--- config.mk ---
export PLATFORM = ihp-sg13g2
export DESIGN_NAME = quad_decoder
export DESIGN_NICKNAME = d
export VERILOG_FILES = /design/src/rtl/quad_decoder.sv
export SDC_FILE = /design/constraint.sdc
export NUM_CORES = 1
export LEC_CHECK = 0
export BUFFER_PORTS_ARGS = -buffer_cell sg13g2_buf_2
export CAP_MARGIN = 20
export CORE_AREA = 24 24 87 90
export DETAILED_ROUTE_END_ITERATION = 10
export DIE_AREA = 0 0 111 114
export GPL_TIMING_DRIVEN = 0
export PLACE_DENSITY = 0.43
export RECOVER_POWER = 100
export SYNTH_ARGS = -nofsm -noshare
export SYNTH_HDL_FRONTEND = slang
export SYNTH_SLANG_ARGS = --single-unit
--- constraint.sdc ---
create_clock -name clk -period 1.22 [get_ports clk]
set_input_delay 0 -clock clk [delete_from_list [all_inputs] [get_ports clk]]
set_output_delay 0 -clock clk [all_outputs]
set_load 0.02 [all_outputs]
--- src/rtl/quad_decoder.sv ---
// Quadrature front end: synchronises and glitch-filters phases A/B, then tracks the
// Gray-code state to emit a one-cycle count enable, a direction level and a sticky error.
module quad_decoder #(
    parameter int FILT = 4
) (
    input  logic clk,
    input  logic rst,
    input  logic a,
    input  logic b,
    input  logic en,
    input  logic clr_err,
    output logic ce,
    output logic dir,
    output logic err
);

    localparam int CW = (FILT > 1) ? $clog2(FILT) : 1;
    localparam logic [CW-1:0] CNT_MAX = CW'(FILT - 1);

    logic [1:0] raw;
    logic [1:0] lvl_cur;
    logic [1:0] lvl_nxt;

    // Bit 1 is phase A, bit 0 is phase B, so the state reads as {af, bf}.
    assign raw = {a, b};

    generate
        for (genvar gi = 0; gi < 2; gi++) begin : g_phase
            logic          s1_reg;
            logic          s2_reg;
            logic          lvl_reg;
            logic          lvl_next;
            logic [CW-1:0] cnt_reg;
            logic [CW-1:0] cnt_next;

            always_comb begin
                lvl_next = lvl_reg;
                cnt_next = cnt_reg;
                if (s2_reg == lvl_reg) begin
                    cnt_next = '0;
                end else if (cnt_reg == CNT_MAX) begin
                    lvl_next = s2_reg;
                    cnt_next = '0;
                end else begin
                    cnt_next = cnt_reg + 1'b1;
                end
            end

            always_ff @(posedge clk or posedge rst) begin
                if (rst) begin
                    s1_reg  <= 1'b0;
                    s2_reg  <= 1'b0;
                    lvl_reg <= 1'b0;
                    cnt_reg <= '0;
                end else begin
                    s1_reg  <= raw[gi];
                    s2_reg  <= s1_reg;
                    lvl_reg <= lvl_next;
                    cnt_reg <= cnt_next;
                end
            end

            assign lvl_cur[gi] = lvl_reg;
            assign lvl_nxt[gi] = lvl_next;
        end
    endgenerate

    // Successor of a state along the up sequence 00->10->11->01->00.
    function automatic logic [1:0] up_of(input logic [1:0] s);
        case (s)
            2'b00:   up_of = 2'b10;
            2'b10:   up_of = 2'b11;
            2'b11:   up_of = 2'b01;
            default: up_of = 2'b00;
        endcase
    endfunction

    logic step_up;
    logic step_dn;
    logic step_both;
    logic ce_reg, ce_next;
    logic dir_reg, dir_next;
    logic err_reg, err_next;

    assign step_up   = (lvl_nxt == up_of(lvl_cur));
    assign step_dn   = (lvl_cur == up_of(lvl_nxt));
    assign step_both = ((lvl_cur ^ lvl_nxt) == 2'b11);

    always_comb begin
        ce_next  = 1'b0;
        dir_next = dir_reg;
        if (step_up) begin
            ce_next = en;
            if (en) dir_next = 1'b1;
        end else if (step_dn) begin
            ce_next = en;
            if (en) dir_next = 1'b0;
        end
    end

    // A new illegal step wins over a simultaneous clear.
    always_comb begin
        err_next = err_reg;
        if (step_both && en)
            err_next = 1'b1;
        else if (clr_err)
            err_next = 1'b0;
    end

    always_ff @(posedge clk or posedge rst) begin
        if (rst) begin
            ce_reg  <= 1'b0;
            dir_reg <= 1'b1;
            err_reg <= 1'b0;
        end else begin
            ce_reg  <= ce_next;
            dir_reg <= dir_next;
            err_reg <= err_next;
        end
    end

    assign ce  = ce_reg;
    assign dir = dir_reg;
    assign err = err_reg;

endmodule

-- Yosys cells after proc, flatten, opt, wreduce, memory -nomap -nowiden
Index checks and enable logic that the tools add are counted.
- multiply operators: 0
- shift operators: 0
- order comparisons: 0
- mux-type cells: 18
- eq/ne operators: 13
- reductions and logical operators: 6
- add/subtract/negate cells: 2
- bitwise logic cells: 1
- div/mod/pow operators: 0
- operators with widths (kind ; count):
    $eq 2x2->1 const B ; 7
    $mux 1 ; 12
    $pmux 2 s3 ; 2
    $mux 2 ; 4
    $add 2x1->2 const B ; 2
    $eq 2x2->1 ; 2
    $logic_not 2->1 ; 2
    $ne 2x2->1 const B ; 2
    $reduce_bool 2->1 ; 2
    $reduce_and 3->1 ; 1
    $eq 1x1->1 ; 2
    $xor 2x2->2 ; 1
    $logic_and 1x1->1 ; 1
- bits in writable memories: 0
- word-level logic and storage cells: 51
- output and inout bits: 3
- register bits after elaboration: 13
- ROM bits: 0
- latch bits: 0
- memories kept: 0
- input port bits: 6

-- Longest topological paths before layout
- word-level depth: 8
- mapped depth: 5
- mapped depth without buffers: 5

-- Worst setup path after synthesis
OpenSTA, ideal clock, no wires.
- path type: reg2reg
- start point: reg g_phase[1].cnt_reg[0]
- end point: reg ce_reg (netlist: ce)
- arrival: 737 ps
- stages on the path, launching flop included: 6
- setup time: 116 ps
- slack: 367 ps
- required time: 1104 ps
- clock period less this slack: 853 ps
- cell sequence: dfrbpq_1 -> nand2_2 -> mux2_2 -> xnor2_1 -> xor2_1 -> and2_1
- longest elaborated chain between the ends: 8
- ends and longest elaborated chain (element ; RTL line ; text):
    from (decl) ; 33 ; logic [CW-1:0] cnt_reg;
    from (signal assigned) ; 59 ; cnt_reg <= cnt_next;
    $eq 2x2->1 * ; 41 ; end else if (cnt_reg == CNT_MAX) begin
    $mux 1 * ; 41 ;
    $mux 1 * ; 39 ; if (s2_reg == lvl_reg) begin
    named net g_phase[1].lvl_next ; 32 ; logic lvl_next;
    $eq 2x2->1 or $logic_not 2->1 (tied branches) ; 70 ; case (s)
    $pmux 2 s3 ; 70 ;
    $eq 2x2->1 ; 86 ; assign step_dn = (lvl_cur == up_of(lvl_nxt));
    $mux 1 ; 95 ; end else if (step_dn) begin
    $mux 1 * ; 92 ; if (step_up) begin
    named net ce_next ; 81 ; logic ce_reg, ce_next;
    to (signal assigned) ; 116 ; ce_reg <= ce_next;
    to (decl) ; 81 ;
The timed path passes the listed nets; every way through them passes the cells marked *.
A chain may end at the register's enable or synchronous reset.

-- Final worst setup path
Same ends and word-level chain as after synthesis.

==> run metrics <==
outcome=complete, no violations; CTS tree=done; nets=63; share of cells above drive strength 1=0.1607; synthesis-stage register bit count=13; f_max=approximately 1000 MHz; n_diodes=0; Synth area leader=dfrbpq_1; Clock Skew=slightly below 0.002 ns; HP Class=primary input to register; minimum clock period=0.9645 ns; P&R area growth vs syn=17.56%; RSZ-0062 raised after global routing=false; Die H=roughly 110 um; internal power=approximately 0.00093 W; Post-Syn Area per Cell=roughly 23 um^2; total CTS buffers=3; Routed Metal3 length=602 um; syn nets=45; CTS H-tree depth=1; 1st-iter DRT viols=5; Synth area leaders=dfrbpq_1 70%, xnor2_1 9.6%, nor2_1 3.2%; routability cong.=roughly 0.47; via count=between 200 and 300; Slew Limit Fails=0; pins over their fanout limit=0; TAP cells=0; GR Util All Layers=0.01537; antenna violation net count after detailed routing=0; max FFs per register=4; largest net degree at the start of global routing=9; Metal4 WL=0 um; DRT Pass-1 Iters=3; overflow left after global routing=0; peak supply drop=between 3 and 4 mV; commonest non-fill, non-tap cell in the layout=dfrbpq_1; Static Leak=around 170 nW; Reg clk slew, reported paths=~0.070 ns; wl on Metal2=around 650 um; Die Area=about 0.013 mm^2; Worst slew margin=0.9093; share of the synthesized area in the top cell type=0.7007; Initial Utilization=0.2390; Worst Tran Pin Value=~0.23 ns; Clock Latency Late Sink=~0.17 ns; first-pass GRT wire length=1951 um; antenna violations before repair=0; Ports=9; placed wire-length estimate=a little under 1000 um; CTS max path bufs=2; Setup-failing EPs final=0; Mapped Cells=39; Comb pwr share=0.228; final design utilization=0.2810; sequential area share after synthesis=0.7007; setup TNS=0 ns; clock power share=0.115; pwr dens=between 1000 and 1500 mW/mm^2; vias in the first global route=roughly 330; Critical Path RT=about 1.3 ns; Routed WL=~1300 um; sequential power share=0.656; max-cap viol count=0; synthesized area=909.0 um^2; nature of the critical path startpoint=register; CP Data Arrival Time=slightly above 1 ns; CP Max Fanout=3; most frequent cells in the layout=13 x dfrbpq_1, 8 x buf_2, 6 x inv_1, 6 x xnor2_1, 5 x buf_1; Core Footprint=0.003803 mm^2; worst setup path class=register to register; DR vias/cell=approximately 5.0; # rows=16; Placed Area=about 1000 um^2; sw power=0.0002665 W; fin crit share=0.7906; DRC viols=0; wire per inst=22.39 um; Root Buffer=buf_2; hold slack=about 0.041 ns; CTS Sinks=13; Finished Cell Area=0.001069 mm^2; port bufs=8; switching power share of the total=0.2225; synth unique cells=13; Ys Warns=1; Hold Violations, Final=0; Critical Path End Type=register; die width=~110 um
## routing by layer
| layer | vias up | GRT usage | part of all wire |
|---|---|---|---|
| Metal5 | - | 0 | 0 |
| Metal4 | 0 | 0 | 0 |
| Metal3 | 0 | 0.02870 | 0.48 |
| Metal2 | 112 | 0.03317 | 0.52 |
| Metal1 | 170 | - | - |
## Yosys cell counts, drive strengths merged
library cell,number
a22oi,2
and2,1
dfrbpq,13
inv,5
mux2,2
nand2,3
nor2,4
nor4,1
o21ai,1
xnor2,6
xor2,1
## critical path, cell delays in order, from the launching register on
cell,delay (ns)
dfrbpq_1,0.22
nand2_1,0.09
mux2_2,0.17
xnor2_1,0.14
xor2_1,0.14
and2_1,0.10
## layout make-up
cell class / instances / area [um^2]
fillers: 264 / 2734
flip-flops and latches: 13 / 636.9
multi-input cells: 21 / 241.3
repair buffers: 13 / 130.6
clock buffers: 3 / 27.22
inverters: 5 / 27.22
clock inverters: 1 / 5.443
## worst paths after layout
check,slack (ns),endpoint,cells after the start,from
worst max-delay path,0.26,ce$_DFF_PP0_,5,g_phase[1].cnt_reg[0]$_DFF_PP0_
worst min-delay path,0.04,err$_DFFE_PP0P_,4,clr_err
worst max register to register,0.26,ce$_DFF_PP0_,5,g_phase[1].cnt_reg[0]$_DFF_PP0_
worst min register to register,0.20,g_phase[0].s2_reg$_DFF_PP0_,0,g_phase[0].s1_reg$_DFF_PP0_
max in group asynchronous,0.90,g_phase[1].s1_reg$_DFF_PP0_,3,rst
min in group asynchronous,0.22,g_phase[1].cnt_reg[0]$_DFF_PP0_,3,rst
## cells by family after synthesis
group                  Yosys count  synth area share
XOR/XNOR                         7            0.1118
multiplexers                     2           0.04192
AND/OR/NAND/NOR                  9           0.08184
buffers and inverters            5           0.02994
flip-flops                      13            0.7007
AO/OA/AOI/OAI                    3           0.03385
## power by group through the flow
stage	registers [W]	clock network, W	logic (W)
6_report	0.000786	0.000138	0.000273
3_3_place_gp	0.000800	0	0.000274
5_1_grt	0.000797	0.000160	0.000313
2_1_floorplan	0.000798	0	0.000214
4_1_cts	0.000790	0.000147	0.000285
3_5_place_dp	0.000802	0	0.000277
## what timing repair did
item / 4_1_cts / 5_1_grt
setup buffers: 0 / 0
endpoints found under the setup margin: 0 / 0
hold buffers: 3 / 0
gates resized for setup: 0 / 0
hold endpoints to repair: 3 / 0
## through the flow
step | std cells | total power (W) | setup slack, ns
after global routing | 56 | 0.001270 | 0.1695
after detailed placement | 49 | 0.001079 | 0.3036
after CTS | 56 | 0.001222 | 0.2724
after global placement | 47 | 0.001074 | 0.3098
final | 56 | 0.001198 | 0.2555
after floorplan | 39 | 0.001012 | 0.3670
(Power assumes the default switching activity.)
